==> src/rtl/frequency_timer_if.sv <==
// Bundle between the audio channel and its frequency timer: the channel
// drives the divide ratio, the timer returns the square wave and its count.
interface frequency_timer_if;
    logic [12:0] period;       // divide ratio in system clock cycles, 0 encodes 8192
    logic        timer_clock;  // registered square wave, one rising edge per period
    logic [12:0] count;        // current cycle counter, exposed for observation

    modport master (
        output period,
        input  timer_clock,
        input  count
    );

    modport slave (
        input  period,
        output timer_clock,
        output count
    );
endinterface

==> src/rtl/frequency_timer.sv <==
// Programmable clock divider for the audio channels. Produces a square wave
// whose period P is a programmable number of system clock cycles: low for
// P - floor(P/2) cycles, then high for floor(P/2) cycles. The period input is
// sampled every cycle, so a new ratio takes effect on the very next edge.
//
// Interface handshake: there is no valid/ready pair; period is treated as
// always valid and is consumed on every rising edge of system_clock, and
// timer_clock/count are always valid outputs of registered state.
module frequency_timer (
    input  logic             system_clock,
    input  logic             reset,
    frequency_timer_if.slave tmr
);

    logic [13:0] p_eff;       // effective period, 14 bits so that 8192 fits
    logic [13:0] last_idx;    // P - 1, the wrap point of the counter
    logic [13:0] low_len;     // length of the low phase, P - floor(P/2)
    logic [12:0] count_q;
    logic [12:0] count_next;
    logic        timer_q;
    logic        timer_next;

    // Decode the effective period and compute next counter and output values.
    always_comb begin
        p_eff = {1'b0, tmr.period};
        if (tmr.period == 13'd0) begin
            p_eff = 14'd8192;
        end else if (tmr.period == 13'd1) begin
            // A period of one cycle cannot carry an edge; run as two instead.
            p_eff = 14'd2;
        end

        last_idx = p_eff - 14'd1;
        low_len  = p_eff - {1'b0, p_eff[13:1]};

        // Greater-or-equal also catches a count stranded above a newly shrunk period.
        if ({1'b0, count_q} >= last_idx) begin
            count_next = 13'd0;
        end else begin
            count_next = count_q + 13'd1;
        end

        timer_next = ({1'b0, count_next} >= low_len);
    end

    // Counter and output register; reset clears both without waiting for a clock.
    always_ff @(posedge system_clock or posedge reset) begin
        if (reset) begin
            count_q <= 13'd0;
            timer_q <= 1'b0;
        end else begin
            count_q <= count_next;
            timer_q <= timer_next;
        end
    end

    assign tmr.timer_clock = timer_q;
    assign tmr.count       = count_q;

endmodule

==> src/flat_wrapper.sv <==
// flat-port wrapper written by rule: the top's interface ports become plain ports
module frequency_timer_flat 
  (system_clock, reset, tmr_period, tmr_timer_clock, tmr_count);
  frequency_timer_if tmr_i ();
  input  logic system_clock;
  input  logic reset;
  input wire logic [$bits(tmr_i.period)-1:0] tmr_period;
  output wire logic [$bits(tmr_i.timer_clock)-1:0] tmr_timer_clock;
  output wire logic [$bits(tmr_i.count)-1:0] tmr_count;
  assign tmr_i.period = tmr_period;
  assign tmr_timer_clock = tmr_i.timer_clock;
  assign tmr_count = tmr_i.count;
  frequency_timer u_core (.system_clock(system_clock), .reset(reset), .tmr(tmr_i));
endmodule
==> config.mk <==
export PLATFORM = asap7
export DESIGN_NAME = frequency_timer_flat
export DESIGN_NICKNAME = d
export VERILOG_FILES = /design/src/rtl/frequency_timer_if.sv /design/src/rtl/frequency_timer.sv /design/src/flat_wrapper.sv
export SDC_FILE = /design/constraint.sdc
export NUM_CORES = 1
export LEC_CHECK = 0
export ABC_CLOCK_PERIOD_IN_PS = 500
export BUFFER_PORTS_ARGS = -buffer_cell BUFx3_ASAP7_75t_R
export CORE_UTILIZATION = 30
export CORNER = BC
export CTS_CLUSTER_SIZE = 30
export DETAILED_ROUTE_END_ITERATION = 10
export GPL_ROUTABILITY_DRIVEN = 0
export HOLD_SLACK_MARGIN = 12.0
export SETUP_SLACK_MARGIN = 10.0
export SKIP_CTS_REPAIR_TIMING = 1
export SYNTH_ARGS = -nofsm -noshare
export SYNTH_HDL_FRONTEND = slang
export SYNTH_SLANG_ARGS = --single-unit
==> constraint.sdc <==
# times in ps, capacitances in fF
create_clock -name system_clock -period 500 [get_ports system_clock]
set_clock_uncertainty 5 [all_clocks]
set_input_delay 0 -clock system_clock [delete_from_list [all_inputs] [get_ports system_clock]]
set_output_delay 0 -clock system_clock [all_outputs]
set_load 0.5 [all_outputs]
=== Word level (Yosys, flattened, before mapping) ===
Cells that the tools add are included.

* Bits in registers: 14
* Bits in latches: 0
* Memory bits (writable): 0
* Bits in read-only memories: 0
* Bits of input ports: 15
* Output and inout port bits: 14
* Logic and storage cells: 12
* Memories: 0

* Add/sub/neg operators: 3
* Multipliers: 0
* Divide/modulo/power cells: 0
* Order comparisons: 2
* Eq/ne operators: 1
* Shift operators: 0
* Multiplexer cells: 3
* Bitwise logic cells: 0
* Reductions and logical operators: 1

{| class="wikitable"
|+ Operator list
! cell !! count
|-
| 13-bit by 14-bit greater-or-equal comparator with 1-bit output || 2
|-
| 13-bit two-way mux || 2
|-
| 14-bit two-way mux || 1
|-
| 14-bit by 1-bit subtractor with 14-bit output (second input constant) || 1
|-
| 14-bit by 13-bit subtractor with 14-bit output || 1
|-
| 13-bit by 1-bit adder with 13-bit output (second input constant) || 1
|-
| 13-bit by 1-bit == test with 1-bit output (second input constant) || 1
|-
| 13-bit zero test || 1
|}

=== Longest topological paths before layout ===
Gate-level depths: netlist (run 1).

* Word-level depth: 7
* Depth in mapped cells: 14
* Depth with buffers taken out: 11

=== Worst setup path after synthesis (run 1) ===
Ideal clock, no wire load.

* Path type: register to register
* Start: reg u_core.count_q[1] (netlist: u_core.tmr.count[1])
* End: reg u_core.timer_q (netlist: u_core.tmr.timer_clock)
* Setup time: 14.6 ps
* Arrival time: 330.6 ps
* Required time: 480.4 ps
* Slack: 149.8 ps
* Stages on the path, launching flop included: 13
* Buffers on the path: 2
* Clock period less this slack: 350.2 ps
* Path through: DFFASRHQNx1 -> BUFx2 -> OR4x1 -> BUFx2 -> OR5x1 -> OR3x1 -> OR3x1 -> XNOR2x2 -> OA22x2 -> OA21x2 -> AND4x1 -> AND5x1 -> OR3x1

* Cells in the longest elaborated chain, start to end: 3
* Elaborated cells on any way between the ends: 4
* Classes of those cells: 1 x add/sub; 2 x order compare; 1 x mux

{| class="wikitable"
|+ Ends and longest elaborated chain
! element !! line !! RTL
|-
| start: declaration || frequency_timer.sv:18 || <nowiki>logic [12:0] count_q;</nowiki>
|-
| start signal: assignment || frequency_timer.sv:52 || <nowiki>count_q <= count_next;</nowiki>
|-
| 13-bit by 1-bit adder with 13-bit output or 13-bit by 14-bit greater-or-equal comparator with 1-bit output (tied branches) || frequency_timer.sv:40, frequency_timer.sv:37 ||
|-
| 13-bit two-way mux * || frequency_timer.sv:37 || <nowiki>if ({1'b0, count_q} >= last_idx) begin</nowiki>
|-
| 13-bit by 14-bit greater-or-equal comparator with 1-bit output * || frequency_timer.sv:43 || <nowiki>timer_next = ({1'b0, count_next} >= low_len);</nowiki>
|-
| via u_core.timer_next || frequency_timer.sv:21 || <nowiki>logic timer_next;</nowiki>
|-
| end signal: assignment || frequency_timer.sv:53 || <nowiki>timer_q <= timer_next;</nowiki>
|-
| end: declaration || frequency_timer.sv:20 || <nowiki>logic timer_q;</nowiki>
|}

Mark *: on every way through the listed nets, which the timed path passes. The rest lies on a longest branch.

=== Final worst setup path (run 1) ===
Ends and elaborated chain as after synthesis.

==> results of run 1 <==
[cells by family (layout without fill, tap and decap cells)]
| family | after synthesis | in the layout | synth area share |
|---|---|---|---|
| buf+inv | 47 | 64 | 0.0929 |
| simple gates | 99 | 99 | 0.304 |
| flops | 14 | 14 | 0.173 |
| compound gates | 60 | 60 | 0.224 |
| fa+ha+maj | 5 | 5 | 0.0213 |
| other cells | 1 | 14 | 0.00142 |
| xor+xnor | 35 | 35 | 0.183 |
[registers in the layout, indices dropped and copies added, names as in the netlist]
register / count
u_core.tmr.count: 13
u_core.tmr.timer_clock: 1
[stage by stage]
step | area [um^2] | util | worst slack (ps) | cells
2_1_floorplan | 31.3 | - | 150 | 274
3_3_place_gp | 34.3 | 0.340 | 121 | 357
3_5_place_dp | 34.3 | 0.340 | 116 | 357
4_1_cts | 34.7 | 0.344 | 124 | 361
5_1_grt | 35.0 | 0.347 | 115 | 365
6_report | 35.0 | 0.347 | 121 | 365
[cell usage after synthesis, types with 6 or more instances]
cell type,n
AND2x2,11
AND3x1,21
AND4x1,8
AO21x1,15
AO32x1,6
BUFx2,14
DFFASRHQNx1,14
INVx1,28
NAND2x1,14
NOR2x1,7
OA21x2,9
OAI21x1,11
OR2x2,8
OR3x1,12
OR4x1,7
XNOR2x2,28
XOR2x2,6
[area by class of cell]
cell class	instances	area [um^2]
flip-flops and latches	14	5.31
fillers	520	65.9
well taps	74	2.16
inverters	28	1.22
repair buffers	32	2.74
clock buffers	4	0.394
multi-input cells	199	22.5
tie cells	14	0.612
[metal layers]
metal  global-route usage  wire, um
M7                      0         0
M2                  0.122       248
M3                  0.106       311
M4                 0.0148        43
M5                0.00639        14
M6                      0         0
[power breakdown]
part	internal [W]	total [W]	switching [W]	leakage, nW
Sequential	0.0000504	0.0000783	0.0000278	1.54
Combinational	0.000124	0.000204	0.0000793	19.9
Clock	0.0000171	0.0000320	0.0000150	0.283
Total	0.000192	0.000314	0.000122	21.7
[worst min path at each step]
stage / from / endpoint / slack, ps / cells after the start
after global placement: reset / u_core.tmr.count[10] / 16 / 2
final: reset / u_core.tmr.count[10] / 15 / 6
after CTS: reset / u_core.tmr.count[10] / -21 / 2
after global routing: reset / u_core.tmr.count[8] / 17 / 6
after floorplan: reset / u_core.tmr.count[0] / -1 / 1
after detailed placement: reset / u_core.tmr.count[10] / 16 / 2
[critical path: cells and delay by family (launching register included)]
family	cells	cell delay, ps
flip-flops	1	64
AO/OA/AOI/OAI	2	33
XOR/XNOR	1	24
AND/OR/NAND/NOR	7	238
==> reports/results.ini, run 1 <==
[status]
status=complete, no violations

[critical_path]
rrSetupSlack_ps=121
cp.required_ps=515
r2r-start=u_core.tmr.count[1]
critPathCaptureType=flop
cp-endpoint=u_core.tmr.timer_clock
startpoint_type=flop
r2r-end=u_core.tmr.timer_clock
cpMaxStageDelayCell=DFFASRHQNx1
cp-startpoint=u_core.tmr.count[1]
cp_max_fo=9
path_class=reg2reg
cpMostUsedCell=OR3x1
worstPathArrival_ps=395
path_cells=OR4x1 -> OR5x1 -> OR3x1 -> OR3x1 -> XNOR2x2 -> OA22x2 -> OA21x2 -> AND4x1 -> AND5x1 -> OR3x1
slowest_delay_ps=64
reg2reg_depth=10

[power_and_ir_drop]
ir_drop_v=0.00256
p_leak_nw=21.7
power.total_w=0.000314
power_density_nw_per_um2=8980

[timing]
slew_headroom=0.705
tns_ps=0
fin_crit_ps=379
hold_viol_final=0
maxSlewViolCount=0
fmax_ghz=2.64
worst_hold_slack_ps=14.7
rsz0062_at_grt=false
timing.final.crit_share=0.758
setup_violations=0
worst-slew-pin-transition_ps=94.5

[synthesis]
ys_types=37
synth_area_per_cell_um2=0.118
synth-seq-cells=14
synth.largest_area_cell=DFFASRHQNx1
synth_cells=261
synth_top_area_frac=0.173
syn_area_um2=30.7
yosysSeqAreaShare=0.173
ys_async_sr_fraction=1.00
ys.flop_type=DFFASRHQNx1
yosysWarnings=1
yosys-top-cells-area=DFFASRHQNx1, XNOR2x2, AND3x1

[cts]
clock_sinks=14
clk_path_buf_depth=2
clock-root-buffer=BUFx2
insertion_delay_ps=32
cts_tree=built
h-tree-depth=1
clk_pin_slew_worst_paths_ps=21
cts_made_buffers=3

[layout]
syn_to_final_growth_pct=13.8
drive_gt1_frac=0.392
final_cell_mix=INVx1, XNOR2x2, BUFx3
antenna_cells=0
fin_nets=307

[floorplanning]
core_um2=101
die_h_um=12.1
std_cell_rows=37
dieWidth_um=12.1
pin_count=29
dieArea_um2=147
start_util=0.305

[routing]
wl_per_cell_um=1.69
drt_iter0_markers=70
vias_per_cell=6.56
drt_pass1_iterations=4
postRouteAntennaNets=0
vias=2395
drc=0
totalWireLength_um=617

[grt]
grt-ovfl-total=0
grt_pass1_wl_um=1030
grt_start_max_net_pins=16
grt_use_total=0.0515
grt_pass1_vias=2178

[worst_hold_path]
hp-class=in2async

[placed_design]
portBuffers=28
dp.final_hpwl_um=507

[flow_run]
drv_cap=0

No activity file was read; power rests on OpenSTA's default activity.
==> run 2, diff against run 1 <==
Settings changed: ABC_CLOCK_PERIOD_IN_PS 500 to 383.
Clock period 500 ps to 383 ps, I/O delays scaled along.
==> run 2 against run 1 <==
  * Highest routed layer unchanged
  * Flip-flop and latch count unchanged
  * Count of clock-buffer cells in the layout down 1
  * Power up 30%
  * Critical endpoint unchanged
==> reports/results.ini, run 2 (synthesized netlist as in run 1, its figures left out) <==
[status]
status=complete, no violations  ; unchanged

[cts]
clk_pin_slew_worst_paths_ps=18  ; was 21 ps
clock-root-buffer=BUFx2  ; unchanged
insertion_delay_ps=31  ; was 32 ps
cts_made_buffers=3  ; unchanged
clock_sinks=14  ; unchanged
cts_tree=built  ; unchanged
h-tree-depth=1  ; unchanged
clk_path_buf_depth=2  ; unchanged

[layout]
syn_to_final_growth_pct=15.5  ; was 13.8%
antenna_cells=0  ; unchanged
final_common_cell=BUFx3
num-fill-cells=513  ; was 520
drive_gt1_frac=0.406  ; was 0.392
fin_nets=315  ; was 307
layout.cells.non_filler=372  ; was 365
final_util=0.352  ; was 0.347
largest_register_ffs=13  ; unchanged
final_cell_mix=BUFx3, INVx1, XNOR2x2  ; was INVx1, XNOR2x2, BUFx3

[grt]
grt_use_total=0.0504  ; was 0.0515
grt-ovfl-total=0  ; unchanged
grt_start_max_net_pins=16  ; unchanged
grt_pass1_vias=2220  ; was 2178
grt_pass1_wl_um=1000  ; was 1030 um

[floorplanning]
core_um2=101  ; unchanged
die_h_um=12.1  ; unchanged
dieWidth_um=12.1  ; unchanged
start_util=0.305  ; unchanged
dieArea_um2=147  ; unchanged
std_cell_rows=37  ; unchanged
pin_count=29  ; unchanged

[routing]
postRouteAntennaNets=0  ; unchanged
vias=2466  ; was 2395
wl_per_cell_um=1.70  ; was 1.69 um
drt_iter0_markers=36  ; was 70
totalWireLength_um=632  ; was 617 um
drc=0  ; unchanged
vias_per_cell=6.63  ; was 6.56
drt_pass1_iterations=4  ; unchanged

[flow_run]
drv_cap=0  ; unchanged

[critical_path]
cpMaxStageDelayCell=DFFASRHQNx1  ; unchanged
r2r-start=u_core.tmr.count[2]  ; was u_core.tmr.count[1]
slowest_delay_ps=56  ; was 64 ps
crit_family=simple AND/OR/NAND/NOR gates  ; unchanged
reg2reg_depth=10  ; unchanged
cp.required_ps=396  ; was 515 ps
cp-startpoint=u_core.tmr.count[2]  ; was u_core.tmr.count[1]
path_cells=OR4x1 -> OR5x1 -> OR3x1 -> OR3x1 -> XNOR2x2 -> OA22x2 -> OA21x2 -> AND4x1 -> AND5x1 -> OR3x1  ; unchanged
r2r-end=u_core.tmr.timer_clock  ; unchanged
worstPathArrival_ps=357  ; was 395 ps
rrSetupSlack_ps=39  ; was 121 ps
cp_max_fo=6  ; was 9
critPathCaptureType=flop  ; unchanged
crit_buf_inv=0  ; unchanged
startpoint_type=flop  ; unchanged
cpMostUsedCell=OR3x1  ; unchanged
path_class=reg2reg  ; unchanged

[power_and_ir_drop]
p_leak_nw=22.4  ; was 21.7 nW
power_density_nw_per_um2=11500  ; was 8980 nW/um^2
ir_drop_v=0.00274  ; was 0.00256 V
power.total_w=0.000408  ; was 0.000314 W

[timing]
slew_headroom=0.776  ; was 0.705
fin_crit_ps=344  ; was 379 ps
rsz0062_at_grt=false  ; unchanged
setup_violations=0  ; unchanged
hold_viol_final=0  ; unchanged
tns_ps=0  ; unchanged
worst-slew-pin-transition_ps=71.8  ; was 94.5 ps
fin_ws_ps=38.9  ; was 121 ps
timing.final.crit_share=0.898  ; was 0.758
maxSlewViolCount=0  ; unchanged
fmax_ghz=2.91  ; was 2.64 GHz

[placed_design]
dp.final_hpwl_um=519  ; was 507 um
place_inst=365  ; was 357
pre_cts_ws_ps=39.7  ; was 116 ps
portBuffers=28  ; unchanged

[worst_hold_path]
hp-class=in2async  ; unchanged

run 2: cell count changes in the layout (fill, tap and decap cells not counted), sizes merged:
cell / change
BUF: +7
run 2: power by group:
| part | total, W | switching [W] | internal, W |
|---|---|---|---|
| logic | 0.000293 | 0.000122 | 0.000172 |
| registers | 0.0000867 | 0.0000208 | 0.0000659 |
| clock network | 0.0000280 | 0.0000173 | 0.0000107 |
run 2: metrics by stage:
| stage | hold slack (ps) | cell area, um^2 |
|---|---|---|
| floorplan | -0.964 | 31.3 |
| global placement | 16.3 | 35.0 |
| detailed placement | 16.8 | 35.0 |
| CTS | -18.7 | 35.2 |
| global route | 20.0 | 35.5 |
| finish | 17.5 | 35.5 |
run 2: how the worst max path moves through the flow:
stage                             end  slack, ps  cells after the start
2_1_floorplan  u_core.tmr.timer_clock         33                     12
3_3_place_gp   u_core.tmr.timer_clock         42                     12
3_5_place_dp   u_core.tmr.timer_clock         40                     12
4_1_cts        u_core.tmr.timer_clock         41                     10
5_1_grt        u_core.tmr.timer_clock         32                     10
6_report       u_core.tmr.timer_clock         39                     10
run 2: tightest hold or removal path, cell delays in order:
cell and delay (ps):
BUFx2 10, BUFx2 12, BUFx3 11, BUFx2 12, INVx1 5, BUFx2 27
run 2: layout make-up:
class	count	area, um^2	area share
well taps	74	2.16	0.0608
clock buffers	3	0.219	0.00616
repair buffers	40	3.44	0.0969
multi-input cells	199	22.5	0.635
inverters	28	1.22	0.0345
tie cells	14	0.612	0.0172
flip-flops and latches	14	5.31	0.149
run 2: layer usage:
layer  wire length, um  track usage
M2                 250        0.117
M3                 323        0.108
M4                  51       0.0156
M5                   6      0.00250
M6                   0            0
M7                   0            0
==> run 3, diff against run 2 <==
Settings changed: ABC_CLOCK_PERIOD_IN_PS 383 to 350.
Clock period 383 ps to 350 ps, I/O delays scaled along.
==> run 3 against run 2 <==
  * Global-route usage is 0.18 points higher
  * Via count hardly changed
  * Combinational power is 15% higher
  * Count of clock-buffer cells in the layout stayed put
  * Die area stayed put
  * Hold slack better by 0.61 ps
  * First-iteration DRC count is 22% higher
  * Register-to-register slack worse by 21 ps
  * Flip-flop and latch count stayed put
  * Power is 13% higher
  * Final area is 3.1% higher
  * Utilization is 1.1 points higher
  * Critical endpoint unchanged
  * Highest routed layer unchanged
==> reports/results.ini, run 3 (synthesized netlist as in run 1, its figures left out) <==
[placed_design]
portBuffers=28  ; unchanged
dp.final_hpwl_um=532  ; was 519 um
place_inst=372  ; was 365

[critical_path]
crit_family=simple AND/OR/NAND/NOR gates  ; unchanged
startpoint_type=flop  ; unchanged
critPathCaptureType=flop  ; unchanged
cp.required_ps=364  ; was 396 ps
path_cells=XNOR2x2 -> OR3x1 -> OA211x2 -> OA33x2 -> OA21x2 -> OR4x1 -> BUFx6f -> AND3x1 -> NAND2x1 -> AND4x1 -> AND5x1 -> OR3x1  ; was OR4x1 -> OR5x1 -> OR3x1 -> OR3x1 -> XNOR2x2 -> OA22x2 -> OA21x2 -> AND4x1 -> AND5x1 -> OR3x1
crit_buf_inv=1  ; was 0
path_class=reg2reg  ; unchanged
cpMaxStageDelayCell=DFFASRHQNx1  ; unchanged
worstPathArrival_ps=346  ; was 357 ps
cpMostUsedCell=OR3x1  ; unchanged
rrSetupSlack_ps=18  ; was 39 ps
cp_max_fo=10  ; was 6
slowest_delay_ps=49  ; was 56 ps

[routing]
vias=2468  ; was 2466
postRouteAntennaNets=0  ; unchanged
dr_wl_m4_um=48  ; was 51 um
drc=0  ; unchanged
drt_pass1_iterations=3  ; was 4
vias_per_cell=6.44  ; was 6.63
wl_m2_um=260  ; was 250 um
totalWireLength_um=645  ; was 632 um
drt_iter0_markers=44  ; was 36
route.m3.wl_um=327  ; was 323 um
wl_per_cell_um=1.68  ; was 1.70 um

[grt]
grt_pass1_wl_um=1030  ; was 1000 um
grt_util_m2=0.121  ; was 0.117
grt_pass1_vias=2181  ; was 2220
grt.busiest_layer=M2  ; unchanged
grt-ovfl-total=0  ; unchanged
grt_use_total=0.0522  ; was 0.0504
grt_start_max_net_pins=15  ; was 16
use_m4=0.0177  ; was 0.0156
m3_usage=0.108  ; about the same

[cts]
clock_sinks=14  ; unchanged
insertion_delay_ps=31  ; about the same
h-tree-depth=1  ; unchanged
clk_path_buf_depth=2  ; unchanged
cts_tree=built  ; unchanged
clk_pin_slew_worst_paths_ps=19  ; was 18 ps
clock-root-buffer=BUFx2  ; unchanged
cts_made_buffers=3  ; unchanged

[floorplanning]
dieArea_um2=147  ; unchanged
die_h_um=12.1  ; unchanged
dieWidth_um=12.1  ; unchanged
std_cell_rows=37  ; unchanged
start_util=0.305  ; unchanged
pin_count=29  ; unchanged
core_um2=101  ; unchanged

[timing]
fmax_ghz=3.01  ; was 2.91 GHz
hold_viol_final=0  ; unchanged
rsz0062_at_grt=false  ; unchanged
slew_headroom=0.843  ; was 0.776
tns_ps=0  ; unchanged
timing.final.crit_share=0.949  ; was 0.898
setup_violations=0  ; unchanged
maxSlewViolCount=0  ; unchanged
fin_crit_ps=332  ; was 344 ps
worst-slew-pin-transition_ps=50.3  ; was 71.8 ps

[layout]
final_common_cell=BUFx3  ; unchanged
final_cell_mix=BUFx3, INVx1, XNOR2x2  ; unchanged
syn_to_final_growth_pct=19.0  ; was 15.5%
drive_gt1_frac=0.430  ; was 0.406
fin_nets=326  ; was 315
layout.cells.non_filler=383  ; was 372
antenna_cells=0  ; unchanged
largest_register_ffs=13  ; unchanged

[power_and_ir_drop]
switching_share=0.388  ; was 0.391
ir_drop_v=0.00318  ; was 0.00274 V
power_density_nw_per_um2=12600  ; was 11500 nW/um^2
power.share.clock=0.067  ; was 0.069
switchingPower_w=0.000178  ; was 0.000160 W
p_leak_nw=23.9  ; was 22.4 nW
p_seq_frac=0.201  ; was 0.212
p_int_w=0.000281  ; was 0.000248 W
p_comb_frac=0.731  ; was 0.719

[worst_hold_path]
hp-class=in2async  ; unchanged

[status]
status=complete, no violations  ; unchanged

[flow_run]
drv_cap=0  ; unchanged

run 3: cell types whose count changed in the layout (fill, tap and decap cells not counted):
cell,delta
BUFx3,+10
OR3x2,+1
AND2x2,-1
AND2x4,+1
OR3x1,-1
BUFx6f,+1
run 3: metrics by stage:
| stage | setup WS (ps) | instance area, um^2 | hold WS [ps] | total power (W) | utilization |
|---|---|---|---|---|---|
| CTS | 16.7 | 35.8 | -18.7 | 0.000450 | 0.355 |
| detailed placement | 13.4 | 35.6 | 16.8 | 0.000419 | 0.353 |
| global route | 12.2 | 36.6 | 20.4 | 0.000477 | 0.363 |
| floorplan | 13.2 | 31.4 | -0.964 | 0.000363 | - |
| finish | 17.8 | 36.6 | 18.1 | 0.000459 | 0.363 |
| global placement | 17.6 | 35.6 | 16.2 | 0.000419 | 0.353 |
run 3: path summary, 6_finish.rpt:
path,from,to,cells past startpoint
min,reset,u_core.tmr.count[8],6
max in group asynchronous,reset,u_core.tmr.count[5],6
min in group system_clock,tmr_period[8],u_core.tmr.timer_clock,5
min reg2reg,u_core.tmr.count[0],u_core.tmr.count[0],2
max reg2reg,u_core.tmr.count[2],u_core.tmr.timer_clock,12
max,u_core.tmr.count[2],u_core.tmr.timer_clock,12
run 3: power by group through the flow:
stage | Sequential [W] | Combinational [W] | Clock, W
final | 0.0000925 | 0.000336 | 0.0000309
after global routing | 0.0000940 | 0.000350 | 0.0000329
after CTS | 0.0000950 | 0.000324 | 0.0000312
after detailed placement | 0.0000962 | 0.000323 | 0
after global placement | 0.0000962 | 0.000323 | 0
after floorplan | 0.0000901 | 0.000273 | 0
run 3: cell type report:
class                           instances  area (um^2)
Timing Repair Buffer                   51         4.46
Fill cell                             519         64.3
Multi-Input combinational cell        199         22.6
Inverter                               28         1.22
Clock buffer                            3        0.219
Sequential cell                        14         5.31
Tap cell                               74         2.16
Tie cell                               14        0.612
run 3: worst register-to-register path, delay by kind of cell, from the launching register on:
| family | cells | stage delay, ps |
|---|---|---|
| AO/OA/AOI/OAI | 3 | 70 |
| buffers and inverters | 1 | 20 |
| flip-flops | 1 | 49 |
| XOR/XNOR | 1 | 32 |
| AND/OR/NAND/NOR | 7 | 146 |
run 3: metal layers:
layer  share of wire  vias up
M2              0.40     1345
M4             0.074       14
M6                 0        0
M3              0.51      108
M7                 0        -
M5             0.012        0
M1                 -     1001
